**src/rtl/mem_port_arbiter.sv**
```systemverilog
// mem_port_arbiter
//
// Shares one single-ported memory between instruction fetch and the
// execute-stage load/store path. One access is in flight at a time: a
// request is granted combinationally while IDLE, the arbiter then waits
// out the fixed read latency in BUSY and hands the returned word to the
// requester that owns the access. While an access is in flight, or while
// any request is pending, the core is stalled.
//
// Parameters
//   ADDR_W      address width
//   DATA_W      data width
//   MEM_LAT     memory read latency in cycles (1..4)
//   STARVE_MAX  contested data grants in a row before fetch is forced (1..7)
//
// Ports
//   clk, reset                       clock, async active-low reset
//   if_req/if_addr                   fetch request (held until if_gnt)
//   if_gnt/if_rvalid/if_rdata        fetch accept, return pulse, instruction
//   d_req/d_we/d_addr/d_wdata        data request (held until d_gnt)
//   d_gnt/d_rvalid/d_rdata           data accept, completion pulse, load data
//   mem_en/mem_we/mem_addr/mem_wdata memory request side
//   mem_rdata                        memory read data, MEM_LAT after mem_en
//   stall                            freeze PC and pipeline
module mem_port_arbiter #(
  parameter int ADDR_W     = 32,
  parameter int DATA_W     = 32,
  parameter int MEM_LAT    = 2,
  parameter int STARVE_MAX = 3
) (
  input  logic              clk,
  input  logic              reset,
  input  logic              if_req,
  input  logic [ADDR_W-1:0] if_addr,
  output logic              if_gnt,
  output logic              if_rvalid,
  output logic [DATA_W-1:0] if_rdata,
  input  logic              d_req,
  input  logic              d_we,
  input  logic [ADDR_W-1:0] d_addr,
  input  logic [DATA_W-1:0] d_wdata,
  output logic              d_gnt,
  output logic              d_rvalid,
  output logic [DATA_W-1:0] d_rdata,
  output logic              mem_en,
  output logic              mem_we,
  output logic [ADDR_W-1:0] mem_addr,
  output logic [DATA_W-1:0] mem_wdata,
  input  logic [DATA_W-1:0] mem_rdata,
  output logic              stall
);

  typedef enum logic {IDLE = 1'b0, BUSY = 1'b1} state_t;
  typedef enum logic {OWN_FETCH = 1'b0, OWN_DATA = 1'b1} owner_t;

  localparam logic [2:0] LAT_LOAD   = 3'(MEM_LAT);
  localparam logic [2:0] STREAK_CAP = 3'(STARVE_MAX);

  state_t            state;
  owner_t            owner;
  logic              op_we;
  logic [ADDR_W-1:0] addr_q;
  logic [DATA_W-1:0] wdata_q;
  logic [2:0]        cnt;
  logic [2:0]        streak;

  logic idle;
  logic starved;
  logic pick_f;
  logic pick_d;
  logic last_cyc;

  // Request selection (IDLE only)
  assign idle    = (state == IDLE);
  assign starved = (streak == STREAK_CAP);
  // Data normally wins; once data has won STARVE_MAX contested grants in a
  // row, fetch gets the next contested slot.
  assign pick_f  = if_req & (~d_req | starved);
  assign pick_d  = d_req & ~pick_f;

  assign if_gnt  = idle & pick_f;
  assign d_gnt   = idle & pick_d;
  assign mem_en  = if_gnt | d_gnt;
  assign mem_we  = d_gnt & d_we;

  always_comb begin
    mem_addr  = '0;
    mem_wdata = '0;
    if (!idle) begin
      mem_addr  = addr_q;
      mem_wdata = wdata_q;
    end else if (pick_f) begin
      mem_addr  = if_addr;
    end else if (pick_d) begin
      mem_addr  = d_addr;
      mem_wdata = d_wdata;
    end
  end

  // Return path: only registered state decides the completion pulse
  assign last_cyc  = (state == BUSY) && (cnt == 3'd1);
  assign if_rvalid = last_cyc && (owner == OWN_FETCH);
  assign d_rvalid  = last_cyc && (owner == OWN_DATA);
  assign if_rdata  = if_rvalid ? mem_rdata : '0;
  // A store completes with an acknowledge only; the read port value is junk.
  assign d_rdata   = (d_rvalid && !op_we) ? mem_rdata : '0;

  assign stall = ~idle | if_req | d_req;

  // Control and latched access state
  always_ff @(posedge clk or negedge reset) begin
    if (!reset) begin
      state   <= IDLE;
      owner   <= OWN_FETCH;
      op_we   <= 1'b0;
      addr_q  <= '0;
      wdata_q <= '0;
      cnt     <= 3'd0;
      streak  <= 3'd0;
    end else begin
      case (state)
        IDLE: begin
          if (mem_en) begin
            state   <= BUSY;
            cnt     <= LAT_LOAD;
            owner   <= if_gnt ? OWN_FETCH : OWN_DATA;
            op_we   <= mem_we;
            addr_q  <= mem_addr;
            wdata_q <= mem_wdata;
            if (if_gnt || !if_req)
              streak <= 3'd0;
            else if (!starved)
              streak <= streak + 3'd1;
          end
        end
        BUSY: begin
          cnt <= cnt - 3'd1;
          if (cnt == 3'd1)
            state <= IDLE;
        end
        default: state <= IDLE;
      endcase
    end
  end

endmodule

```
**config.mk**
```make
export PLATFORM = asap7
export DESIGN_NAME = mem_port_arbiter
export DESIGN_NICKNAME = d
export VERILOG_FILES = /design/src/rtl/mem_port_arbiter.sv
export SDC_FILE = /design/constraint.sdc
export NUM_CORES = 1
export LEC_CHECK = 0
export BUFFER_PORTS_ARGS = -buffer_cell BUFx2_ASAP7_75t_R
export CAP_MARGIN = 20
export CORE_MARGIN = 1
export CORE_UTILIZATION = 43
export CORNER = BC
export DETAILED_ROUTE_END_ITERATION = 10
export HOLD_SLACK_MARGIN = 3.0
export PLACE_DENSITY = 0.78
export REMOVE_ABC_BUFFERS = 1
export SLEW_MARGIN = 40
export SYNTH_ARGS = -nofsm -noshare
export SYNTH_HDL_FRONTEND = slang
export SYNTH_SLANG_ARGS = --single-unit
```
**constraint.sdc**
```tcl
# times in ps, capacitances in fF
create_clock -name clk -period 280 [get_ports clk]
set_input_delay 70 -clock clk [delete_from_list [all_inputs] [get_ports clk]]
set_output_delay 70 -clock clk [all_outputs]
set_load 5 [all_outputs]
```
; Yosys cells after proc, flatten, opt, wreduce, memory -nomap -nowiden
; Index checks and enable logic that the tools add are counted.
[op_classes]
n_eq_ne = 4
n_mux = 16
n_bitwise = 13
n_addsub = 2
n_reduce_logical = 9
[ops]
columns = operator, count
row1 = $mux W32, 8
row2 = $mux W3, 3
row3 = $pmux W3 S2, 1
row4 = $and A1 B1 Y1, 5
row5 = $logic_and A1 B1 Y1, 4
row6 = $not A1 Y1, 4
row7 = $or A1 B1 Y1, 4
row8 = $add A3 B1 Y3 const B, 1
row9 = $eq A3 B1 Y1 const B, 1
row10 = $eq A3 B2 Y1 const B, 1
row11 = $mux W1, 3
row12 = $reduce_and A3 Y1, 1
row13 = $sub A3 B1 Y3 const B, 1
row14 = $logic_not A1 Y1, 2
row15 = $ne A2 B1 Y1 const B, 1
row16 = $ne A2 B2 Y1 const B, 1
row17 = $pmux W1 S2, 1
row18 = $reduce_and A2 Y1, 1
row19 = $logic_or A1 B1 Y1, 1
[totals]
reg_bits = 73
inputBits = 133

; Longest topological paths before layout
; Gate-level depths: netlist of the first run.
[logic_depth]
ltp_word = 9
mapped_depth = 6
ltp_nobuf = 4

; Worst setup path after synthesis of the first run
; No wires, ideal clock.
[synth_timing]
path_type = input -> output
from = input if_req
to = output mem_wdata[0]
cell_stages = 6
path_slack_ps = 10.7
n_path_buf = 3
required_ps = 210.0
arrival_ps = 199.3
path_cell_list = BUFx3 AND2x2 AOI22x1 BUFx3 BUFx3 AO32x1
[synth_via]
elab_chain_cells = 6
[synth_lines]
columns = element, line_no
row1 = start: declaration, 33  ; input logic if_req,
row2 = $and A1 B1 Y1 *, 78  ; assign pick_f = if_req & (~d_req | starved);
row3 = $not A1 Y1, 79  ; assign pick_d = d_req & ~pick_f;
row4 = $and A1 B1 Y1, 79
row5 = $mux W32, 94  ; end else if (pick_d) begin
row6 = $mux W32 *, 92  ; end else if (pick_f) begin
row7 = $mux W32 *, 89  ; if (!idle) begin
row8 = end: declaration, 48  ; output logic [DATA_W-1:0] mem_wdata,
; Mark *: on every way between the ends. The rest lies on a longest branch, timed or not.

; Worst setup path after layout of the first run
[layout_timing]
from = register state
to = output mem_wdata[22]
[layout_via]
elab_chain_cells = 1
[layout_lines]
columns = element, line_no
row1 = start: declaration, 59  ; state_t state;
row2 = start signal: assignment, 113  ; state <= IDLE;
row3 = start signal: assignment, 124  ; state <= BUSY;
row4 = start signal: assignment, 139  ; state <= IDLE;
row5 = $mux W32, 89
; Every way passes these cells.

==> metrics.md, run 1 <==
| Metric | Value |
|---|---|
| Status | `complete, but fails checks` |
| Violated checks | `setup timing` |
| DR WL M4 | `313 µm` |
| Unrepaired setup endpoints after global routing | `true` |
| Routed Antenna Nets | `0` |
| Delay of the slowest critical-path stage | `52 ps` |
| Maximum clock path buffer count | `2` |
| Largest net degree at the start of global routing | `71` |
| Inserted Clock Buffers | `9` |
| GRT Resource Usage Total | `0.118` |
| WL final | `2.07 mm` |
| H-tree depth | `3` |
| Crit path kind | `reg2out` |
| Flop2flop setup slack | `79 ps` |
| Synth Warn # | `1` |
| I/O Pins | `268` |
| PD cells | `30600 mW/mm²` |
| Mapped Area | `65.4 µm²` |
| Vias | `6823` |
| Root Buffer | `BUFx4` |
| Minimum clock period | `302 ps` |
| Initial Utilization | `0.439` |
| VDD IR max | `6950 µV` |
| Critical Path End Type | `primary output` |
| N_diodes | `0` |
| Layout cell share with drive strength beyond 1 | `0.502` |
| Gate Count Post-Synth | `489` |
| Clock sink count | `73` |
| CP Data Arrival Time | `232 ps` |
| Peak Freq | `3310 MHz` |
| Initial DRC Count | `300` |
| Rel. slew slack | `0.611` |
| Seq/Total Area, Yosys | `0.423` |
| Synth Register Bits | `73` |
| Fin worst setup slack | `-22.1 ps` |
| Max_cap viols | `0` |
| DRT M2 WL | `709 µm` |
| I/O Buffers | `267` |
| Final Cycle Share | `1.08` |
| Synthesized area per cell | `0.134 µm²` |
| Routed WL per cell | `2.20 µm` |
| Layout Nets | `981` |
| Final hold violations | `0` |
| Critical Path RT | `210 ps` |
| Skew-Pair Late Insertion Delay | `47 ps` |
| DRT Pass-1 Iters | `4` |
| CP max FO | `56` |
| Vias/cell | `7.24` |
| Vias in the first global route | `6293` |
| CP max stage cell | `DFFASRHQNx1` |
| Total Die Area | `205 µm²` |
| Fin util | `0.662` |
| Yosys top cell area share | `0.423` |
| Dpl hpwl | `1.45 mm` |
| Fin Hold WS | `33.4 ps` |
| Fillers | `763` |
| Worst-Margin Slew | `124 ps` |
| M3 wire len | `949 µm` |
| Hold buffer count at cts | `0` |
| Worst setup SP type | `register` |
| CTS tree | `done` |
| Worst-path clk slew | `19 ps` |
| Grt ovf | `0` |
| Routability cong. | `0.577` |
| Crit path cell chain | `AND2x2 > BUFx6f > BUFx4f > AO32x1 > BUFx3` |
| Setup WS pre-CTS | `-1.70 ps` |
| Power Total | `0.00301 W` |
| Setup violations, final | `65` |
| Slew Limit Fails | `0` |
| Num rows | `45` |
| Worst hold path class | `in2async` |
| Area Growth Syn to Fin | `50.8%` |
| Leak | `55.9 nW` |
| Synth area leaders | `DFFASRHQNx1 (42%), AO32x1 (17%), AND2x2 (9.2%), AO221x1 (7.6%), AND3x1 (5.1%)` |
| Setup Skew | `3.44 ps` |
| Cell taking the most area after synthesis | `DFFASRHQNx1` |
| Core Footprint | `149 µm²` |
| First-pass GRT wire length | `3.19 mm` |
| DIE HEIGHT | `14.3 µm` |
| Distinct cell type count of the synthesized netlist | `21` |
| Die Wd | `14.3 µm` |
| DRC errors left | `0` |
## worst paths after layout
path	cells after the start	to	startpoint
max	5	mem_wdata[22]	state
min in group clk	2	wdata_q[9]	d_wdata[9]
max reg2reg	9	addr_q[10]	streak[0]
min reg2reg	2	wdata_q[22]	wdata_q[22]
min	1	wdata_q[29]	reset
max in group asynchronous	2	wdata_q[16]	reset
## flip-flops by register name, summed over array words and instances (netlist names)
name,flops
addr_q,32
wdata_q,32
cnt,3
streak,3
op_we,1
owner,1
state,1
## synth_stat cells
| library cell | number |
|---|---|
| DFFASRHQNx1 | 73 |
| BUFx3 | 11 |
| OA211x2 | 1 |
| AO32x1 | 96 |
| BUFx2 | 43 |
| TIEHIx1 | 1 |
| OA21x2 | 2 |
| OAI21x1 | 2 |
| NAND2x1 | 1 |
| NOR3x1 | 1 |
| INVx1 | 75 |
| AO221x1 | 34 |
| AND3x1 | 38 |
| XOR2x2 | 1 |
| AOI22x1 | 1 |
| NOR2x1 | 2 |
| AND3x4 | 1 |
| OR3x1 | 1 |
| AND2x2 | 69 |
| AO21x1 | 35 |
| AND2x4 | 1 |
## timing repair
action,CTS,global route
cloned,11,2
endpoints found under the setup margin,127,132
setup buffers,15,8
gates resized for setup,112,62
pin swaps,20,19
## cells in the final DEF, fill, tap and decap left out
cell type    instances
BUFx2              165
BUFx3              130
AO32x1              96
DFFASRHQNx1         73
TIEHIx1             73
INVx1               72
AND2x2              68
AND3x1              35
AO21x1              35
AO221x1             34
BUFx6f              22
BUFx4               10
BUFx12f             10
AND3x4               3
INVx3                3
BUFx4f               3
INVx2                2
AND2x4               2
INVx4                2
OAI21x1              2
OA21x2               2
INVx5                2
AND3x2               1
NOR2x1               1
NOR2x2               1
AOI22x1              1
OR3x1                1
XOR2x2               1
NAND2x1              1
NOR3x1               1
OA211x2              1
## layer usage
layer | vias to the layer above | track usage | part of all wire
M1 | 2459 | - | -
M7 | - | 0 | 0
M4 | 110 | 0.0495 | 0.15
M5 | 0 | 0.0438 | 0.048
M6 | 0 | 0 | 0
M3 | 734 | 0.224 | 0.46
M2 | 3520 | 0.262 | 0.34
## area by class of cell
cell class,instances,area [µm²],share of cell area
Multi-Input combinational cell,286,30.7,0.311
Sequential cell,73,27.7,0.281
Tie cell,73,3.19,0.0324
Clock inverter,6,0.510,0.00517
Timing Repair Buffer,330,29.6,0.300
Clock buffer,10,0.991,0.0101
Inverter,75,3.35,0.0340
Tap cell,90,2.62,0.0266
## per-stage QoR
step | cell area (µm²) | instances | setup TNS [ps]
floorplan | 64.4 | 507 | -12837
CTS | 96.4 | 934 | -882
global route | 98.6 | 943 | -1401
global placement | 89.6 | 892 | -0.654
detailed placement | 89.6 | 892 | -12.0
finish | 98.6 | 943 | -1024
## power breakdown
group	internal, W	switching [W]
clock	0.0000949	0.000153
sequential	0.000622	0.0000642
combinational	0.000972	0.00111
## cell families (layout without fill, tap and decap cells)
kind of cell / count (synthesis) / after routing / share of synthesized area
AO/OA/AOI/OAI: 171 / 171 / 0.305
XOR/XNOR: 1 / 1 / 0.00245
buffers and inverters: 129 / 421 / 0.113
flip-flops: 73 / 73 / 0.423
other: 1 / 73 / 0.000669
AND/OR/NAND/NOR: 114 / 114 / 0.156
## worst max-delay path, delay by kind of cell, from the launching register on
| kind | cells | cell delay [ps] |
|---|---|---|
| flops | 1 | 52 |
| simple gates | 1 | 24 |
| compound gates | 1 | 24 |
| buf+inv | 3 | 68 |
Power figures use the tool's default switching activity.
==> run 2, diff against run 1 <==
Settings changed: ABC_AREA set to 1, CTS_BUF_LIST set to BUFx16f_ASAP7_75t_R, PLACE_DENSITY 0.78 to 0.75.
Clock period 280 ps to 390 ps, I/O delays scaled along.
==> run 2 against run 1 <==
Net effect: the flow now finishes without violations; critical path depth up 2; total power decreased by 28%; largest cell class unchanged; combinational power is 38% lower; utilization fell by 6.3 points; largest power group unchanged; highest routed layer unchanged.
==> metrics.md, run 2 <==
| Metric | Value |
|---|---|
| Fin worst setup slack | `8.05 ps (was -22.1 ps)` |
| Largest net degree at the start of global routing | `53 (was 71)` |
| Initial Utilization | `0.443 (was 0.439)` |
| Initial DRC Count | `120 (was 300)` |
| Fin util | `0.599 (was 0.662)` |
| Minimum clock period | `382 ps` |
| Seq/Total Area, Yosys | `0.350 (was 0.423)` |
| Gate Count Post-Synth | `555 (was 489)` |
| Critical Path End Type | `primary output (unchanged)` |
| Sw frac | `0.473 (was 0.440)` |
| DRT Pass-1 Iters | `4 (unchanged)` |
| Largest family of logic cells by synthesized area | `simple AND/OR/NAND/NOR gates (was compound AO/OA/AOI/OAI gates)` |
| Setup Skew | `3.16 ps (was 3.44 ps)` |
| Peak Freq | `2620 MHz` |
| M3 wire len | `827 µm (was 949 µm)` |
| Hold buffer count at cts | `0 (unchanged)` |
| Sequential fraction of design power | `0.250 (was 0.228)` |
| Simple-gate share of the synthesized area | `0.417 (was 0.156)` |
| Max_cap viols | `0 (unchanged)` |
| WL final | `1.83 mm (was 2.07 mm)` |
| CP max FO | `31 (was 56)` |
| Crit path cell chain | `NOR2x1 > NAND2x1 > AOI21x1 > BUFx24 > NAND3x1 > NAND3x1 > BUFx2 (was AND2x2 > BUFx6f > BUFx4f > AO32x1 > BUFx3)` |
| I/O Buffers | `267 (unchanged)` |
| Top flop regs | `addr_q: 32 flops, wdata_q: 32 flops (unchanged)` |
| I/O Pins | `268 (unchanged)` |
| Rel. slew slack | `0.477 (was 0.611)` |
| N_diodes | `0 (unchanged)` |
| Adder-cell share of the synthesized area | `0 (unchanged)` |
| P_sw | `0.00103 W (was 0.00133 W)` |
| Cell with the most instances after synthesis | `NAND3x1 (was AO32x1)` |
| DIE HEIGHT | `15.6 µm (was 14.3 µm)` |
| Num rows | `49 (was 45)` |
| Layout Nets | `1008 (was 981)` |
| Maximum clock path buffer count | `2 (unchanged)` |
| Mapped Area | `79.1 µm² (was 65.4 µm²)` |
| H-tree depth | `3 (unchanged)` |
| Area Growth Syn to Fin | `35.3% (was 50.8%)` |
| Clock sink count | `73 (unchanged)` |
| DRT M2 WL | `667 µm (was 709 µm)` |
| PD cells | `20400 mW/mm² (was 30600 mW/mm²)` |
| Comb pwr share | `0.585 (was 0.690)` |
| Grt ovf | `0 (unchanged)` |
| Power Total | `0.00219 W (was 0.00301 W)` |
| Leak | `54.9 nW (was 55.9 nW)` |
| Internal power | `0.00115 W (was 0.00169 W)` |
| Crit path kind | `reg2out (unchanged)` |
| Inserted Clock Buffers | `9 (unchanged)` |
| Unrepaired setup endpoints after global routing | `true (unchanged)` |
| Root Buffer | `BUFx16f (was BUFx4)` |
| Compound-Gate Fraction of Synth Area | `0.141 (was 0.305)` |
| Vias/cell | `6.54 (was 7.24)` |
| DRC errors left | `0 (unchanged)` |
| Slew Limit Fails | `0 (unchanged)` |
| Synth top cells by count | `NAND3x1 (120), INVx1 (79), DFFASRHQNx1 (73) (was AO32x1 (96), INVx1 (75), DFFASRHQNx1 (73))` |
| Ys flop type | `DFFASRHQNx1 (unchanged)` |
| VDD IR max | `5160 µV (was 6950 µV)` |
| Vias | `6397 (was 6823)` |
| Number of gates resized after cts | `0 (was 112)` |
| Dpl hpwl | `1.41 mm (was 1.45 mm)` |
| Delay-heaviest family, CP | `simple AND/OR/NAND/NOR gates (was buffers and inverters)` |
| Worst-Margin Slew | `167 ps (was 124 ps)` |
| Layout cell share with drive strength beyond 1 | `0.348 (was 0.502)` |
| Most common cell after layout, fill and taps aside | `BUFx2 (unchanged)` |
| Fin Hold WS | `41.6 ps (was 33.4 ps)` |
| Critical Path RT | `293 ps (was 210 ps)` |
| Most frequent cells in the layout | `BUFx2 (267), NAND3x1 (120), INVx1 (79), DFFASRHQNx1 (73), TIEHIx1 (73) (was BUFx2 (165), BUFx3 (130), AO32x1 (96), DFFASRHQNx1 (73), TIEHIx1 (73))` |
| CTS tree | `done (unchanged)` |
| Total Die Area | `242 µm² (was 205 µm²)` |
| Delay of the slowest critical-path stage | `57 ps (was 52 ps)` |
| Routed WL per cell | `1.87 µm (was 2.20 µm)` |
| Synth Warn # | `1 (unchanged)` |
| CP Buf/Inv Count | `2 (was 3)` |
| CP Data Arrival Time | `284 ps (was 232 ps)` |
| Setup violations, final | `0 (was 65)` |
| Worst hold path class | `reg2reg (was in2async)` |
| Core Footprint | `179 µm² (was 149 µm²)` |
| Setup WS pre-CTS | `37.6 ps (was -1.70 ps)` |
| Synth Register Bits | `73 (unchanged)` |
| Crit path top cell by count | `NAND3x1` |
| Synth area leaders | `DFFASRHQNx1 (35%), NAND3x1 (24%), OAI22x1 (12%), NAND2x1 (7.9%), AND3x1 (7.4%) (was DFFASRHQNx1 (42%), AO32x1 (17%), AND2x2 (9.2%), AO221x1 (7.6%), AND3x1 (5.1%))` |
| Xor/xnor share of the synthesized area | `0 (was 0.00245)` |
| Distinct cell type count of the synthesized netlist | `21 (unchanged)` |
| GRT Resource Usage Total | `0.0901 (was 0.118)` |
| Cell taking the most area after synthesis | `DFFASRHQNx1 (unchanged)` |
| Async SR Flop Fraction | `1.00 (unchanged)` |
| Final hold violations | `0 (unchanged)` |
| Routed Antenna Nets | `0 (unchanged)` |
| Die Wd | `15.6 µm (was 14.3 µm)` |
| DR WL M4 | `190 µm (was 313 µm)` |
| Clock power frac | `0.165 (was 0.082)` |
| First-pass GRT wire length | `2.87 mm (was 3.19 mm)` |
| Final Cycle Share | `0.979` |
| Status | `complete, no violations (was complete, but fails checks)` |
| Worst setup SP type | `register (unchanged)` |
| TNS Setup | `0 ps (was -1024 ps)` |
| Synthesized area per cell | `0.142 µm² (was 0.134 µm²)` |
| Yosys top cell area share | `0.350 (was 0.423)` |
| Worst-path clk slew | `9 ps (was 19 ps)` |
| Skew-Pair Late Insertion Delay | `37 ps (was 47 ps)` |
| Routability cong. | `0.562 (was 0.577)` |
| CP max stage cell | `DFFASRHQNx1 (unchanged)` |
| Vias in the first global route | `5890 (was 6293)` |
## run 2: kinds of logic (layout without fill, tap and decap cells)
kind of cell	count (synthesis)	count (layout)
buffers and inverters	127	380
DFF	73	73
and+or+nand+nor	273	273
other	1	73
AOI/OAI and AO/OA	81	81
## run 2: per-layer routing
metal / track usage / part of all wire / up-vias
M3: 0.163 / 0.45 / 436
M7: 0 / 0 / -
M4: 0.0352 / 0.10 / 172
M1: - / - / 2446
M6: 0 / 0 / 0
M2: 0.202 / 0.36 / 3343
M5: 0.0460 / 0.079 / 0
## run 2: timing repair
action	CTS	global route
endpoints found under the setup margin	0	11
setup buffers	0	0
endpoints found under the hold margin	0	0
## run 2: power by group through the flow
stage	Clock (W)	Combinational (W)	Sequential, W
finish	0.000360	0.00128	0.000547
global route	0.000373	0.00133	0.000555
CTS	0.000364	0.00128	0.000548
detailed placement	0	0.00128	0.000552
global placement	0	0.00128	0.000552
floorplan	0	0.00107	0.000640
## run 2: final cells by class
class                      instances  area (µm²)
inverter                          80        3.53
multi-input combinational        354        44.1
fill                             922        71.6
clock inverter                     7        1.05
timing repair buffer             284        21.7
clock buffer                       9        2.89
tap                               98        2.86
tie                               73        3.19
sequential                        73        27.7
## run 2: worst reg2reg max path: cells and delay by family (launching register included)
kind / cells / stage delay (ps)
AND/OR/NAND/NOR: 4 / 125
flip-flops: 1 / 57
buffers and inverters: 1 / 26
AO/OA/AOI/OAI: 1 / 19
## run 2: path summary, 6_finish.rpt
path / from / endpoint / slack, ps / cells past startpoint
worst min register to register: wdata_q[4] / wdata_q[4] / 42 / 1
worst max register to register: streak[0] / addr_q[24] / 156 / 6
worst min-delay path: wdata_q[4] / wdata_q[4] / 42 / 1
min in group asynchronous: reset / wdata_q[25] / 84 / 1
max in group asynchronous: reset / op_we / 227 / 2
worst max-delay path: streak[0] / mem_addr[25] / 8 / 7
## run 2: stage by stage
stage | std cells | instance area [µm²]
finish | 978 | 107
global route | 978 | 107
CTS | 978 | 107
detailed placement | 962 | 103
global placement | 962 | 103
floorplan | 580 | 78.5
==> run 3, diff against run 2 <==
Settings changed: REMOVE_ABC_BUFFERS 1 to unset.
==> run 3 against run 2 <==
Net effect: sequential power about the same; fmax increased by 6.4%; non-clock buffer count increased by 1; hold slack got worse by 0.073 ps; critical path type unchanged; largest power group unchanged; highest routed layer unchanged.
==> metrics.md, run 3 (synthesis gave the netlist of run 2 again) <==
| Metric | Value |
|---|---|
| Status | `complete, no violations (unchanged)` |
| Area Growth Syn to Fin | `34.2% (was 35.3%)` |
| Number of gates resized after cts | `0 (unchanged)` |
| TNS Setup | `0 ps (unchanged)` |
| CP max FO | `31 (unchanged)` |
| Rel. slew slack | `0.495 (was 0.477)` |
| Fillers | `932 (was 922)` |
| Skew-Pair Late Insertion Delay | `37 ps (about the same)` |
| Placed insts | `963 (was 962)` |
| Critical Path End Type | `primary output (unchanged)` |
| Crit path depth | `7 (unchanged)` |
| GRT Resource Usage Total | `0.0946 (was 0.0901)` |
| Routed WL per cell | `1.95 µm (was 1.87 µm)` |
| Die Wd | `15.6 µm (unchanged)` |
| CP Buf/Inv Count | `2 (unchanged)` |
| Setup violations, final | `0 (unchanged)` |
| PD cells | `20400 mW/mm² (about the same)` |
| Inserted Clock Buffers | `9 (unchanged)` |
| DR WL M4 | `247 µm (was 190 µm)` |
| Hold buffer count at cts | `0 (unchanged)` |
| Non-Filler Instances | `978 (unchanged)` |
| Crit path top cell by count | `NAND3x1 (unchanged)` |
| Grt ovf | `0 (unchanged)` |
| I/O Buffers | `267 (unchanged)` |
| Initial Utilization | `0.443 (unchanged)` |
| Vias/cell | `6.48 (was 6.54)` |
| Flop2flop setup slack | `170 ps (was 156 ps)` |
| Area of the multi-input gates | `44.1 µm² (unchanged)` |
| Peak Freq | `2790 MHz (was 2620 MHz)` |
| Crit path kind | `reg2out (unchanged)` |
| Crit path cell chain | `NOR2x1 > NAND2x1 > AOI21x1 > BUFx6f > NAND3x1 > NAND3x1 > BUFx2 (was NOR2x1 > NAND2x1 > AOI21x1 > BUFx24 > NAND3x1 > NAND3x1 > BUFx2)` |
| Vias in the first global route | `5911 (was 5890)` |
| FF+latch area | `27.7 µm² (unchanged)` |
| Worst Hold Launch | `wdata_q[13] (was wdata_q[4])` |
| DRT M2 WL | `695 µm (was 667 µm)` |
| Routability cong. | `0.553 (was 0.562)` |
| Worst setup SP type | `register (unchanged)` |
| Slew Limit Fails | `0 (unchanged)` |
| Most frequent cells in the layout | `BUFx2 (267), NAND3x1 (120), INVx1 (79), DFFASRHQNx1 (73), TIEHIx1 (73) (unchanged)` |
| Most common cell after layout, fill and taps aside | `BUFx2 (unchanged)` |
| Delay-heaviest family, CP | `simple AND/OR/NAND/NOR gates (unchanged)` |
| Core Footprint | `179 µm² (unchanged)` |
| Final Cycle Share | `0.920 (was 0.979)` |
| H-tree depth | `3 (unchanged)` |
| M3 wire len | `828 µm (was 827 µm)` |
| DIE HEIGHT | `15.6 µm (unchanged)` |
| Worst-path clk slew | `9 ps (about the same)` |
| Minimum clock period | `359 ps (was 382 ps)` |
| Clock sink count | `73 (unchanged)` |
| Dpl hpwl | `1.51 mm (was 1.41 mm)` |
| Critical Path RT | `293 ps (about the same)` |
| Num rows | `49 (unchanged)` |
| CP Data Arrival Time | `261 ps (was 284 ps)` |
| N_diodes | `0 (unchanged)` |
| Maximum clock path buffer count | `2 (unchanged)` |
| Root Buffer | `BUFx16f (unchanged)` |
| Setup crit end | `mem_addr[8] (was mem_addr[25])` |
| First-pass GRT wire length | `2.99 mm (was 2.87 mm)` |
| Worst-Margin Slew | `162 ps (was 167 ps)` |
| CTS tree | `done (unchanged)` |
| CP startpoint | `streak[0] (unchanged)` |
| Register-to-Register Path Depth | `5 (was 6)` |
| VDD IR max | `5300 µV (was 5160 µV)` |
| Unrepaired setup endpoints after global routing | `false (was true)` |
| Setup Skew | `2.17 ps (was 3.16 ps)` |
| Worst hold path class | `reg2reg (unchanged)` |
| Routed Antenna Nets | `0 (unchanged)` |
| Leak | `54.6 nW (was 54.9 nW)` |
| Vias | `6336 (was 6397)` |
| Delay of the slowest critical-path stage | `56 ps (was 57 ps)` |
| CP max stage cell | `DFFASRHQNx1 (unchanged)` |
| Largest net degree at the start of global routing | `40 (was 53)` |
| Layout cell share with drive strength beyond 1 | `0.348 (unchanged)` |
| Reg2reg start | `state (was streak[0])` |
| Initial DRC Count | `155 (was 120)` |
| Max_cap viols | `0 (unchanged)` |
| Critical R2R Capture | `addr_q[4] (was addr_q[24])` |
| DRT Pass-1 Iters | `4 (unchanged)` |
| I/O Pins | `268 (unchanged)` |
| Top flop regs | `addr_q: 32 flops, wdata_q: 32 flops (unchanged)` |
| DRC errors left | `0 (unchanged)` |
| Total Die Area | `242 µm² (unchanged)` |
| Final hold violations | `0 (unchanged)` |
| WL final | `1.91 mm (was 1.83 mm)` |
| Post-CTS Setup Repair Bufs | `0 (unchanged)` |
| Layout Nets | `1009 (was 1008)` |
[run 3: cell count changes in the layout (fill, tap and decap cells not counted)]
cell / delta
INVx3: +3
CKINVDCx5p33: -2
INVx5: -2
BUFx24: -1
BUFx3: +1
BUFx6f: +1
[run 3: area by class of cell]
type                            instances  area share
Clock inverter                          6     0.00398
Timing Repair Buffer                  285       0.203
Multi-Input combinational cell        354       0.415
Tie cell                               73      0.0301
Sequential cell                        73       0.261
Tap cell                               98      0.0269
Inverter                               80      0.0332
Clock buffer                            9      0.0272
[run 3: worst min-delay path by stage]
stage                        to  cells after the start
floorplan           wdata_q[10]                      1
global placement    wdata_q[13]                      1
detailed placement   wdata_q[6]                      1
CTS                  wdata_q[7]                      1
global route        wdata_q[16]                      1
finish              wdata_q[13]                      1
[run 3: where the power goes]
part,switching [W],internal [W],leakage [nW],total [W]
logic,0.000799,0.000477,43.1,0.00128
clock network,0.000128,0.000216,3.21,0.000344
registers,0.0000989,0.000451,8.24,0.000550
total,0.00103,0.00114,54.6,0.00217
[run 3: worst reg2reg max path, stage delays in order (launching register included)]
cell,delay (ps)
DFFASRHQNx1,66
OA21x2,28
INVx1,12
BUFx3,42
NAND2x1,38
NAND3x1,19
[run 3: stage by stage]
| step | worst slack [ps] | power (W) | hold slack, ps | util | instance area [µm²] |
|---|---|---|---|---|---|
| floorplan | 53.8 | 0.00155 | 40.2 | - | 82.2 |
| global placement | 44.5 | 0.00183 | 41.0 | 0.576 | 103 |
| detailed placement | 42.0 | 0.00183 | 41.4 | 0.576 | 103 |
| CTS | 35.9 | 0.00218 | 41.7 | 0.594 | 106 |
| global route | 19.3 | 0.00224 | 42.7 | 0.594 | 106 |
| finish | 31.1 | 0.00217 | 41.6 | 0.594 | 106 |
[run 3: per-layer routing]
layer,share of wire,vias to the layer above,global-route usage
M7,0,-,0
M6,0,0,0
M5,0.070,0,0.0450
M4,0.13,131,0.0483
M3,0.43,394,0.172
M2,0.36,3364,0.203
M1,-,2447,-
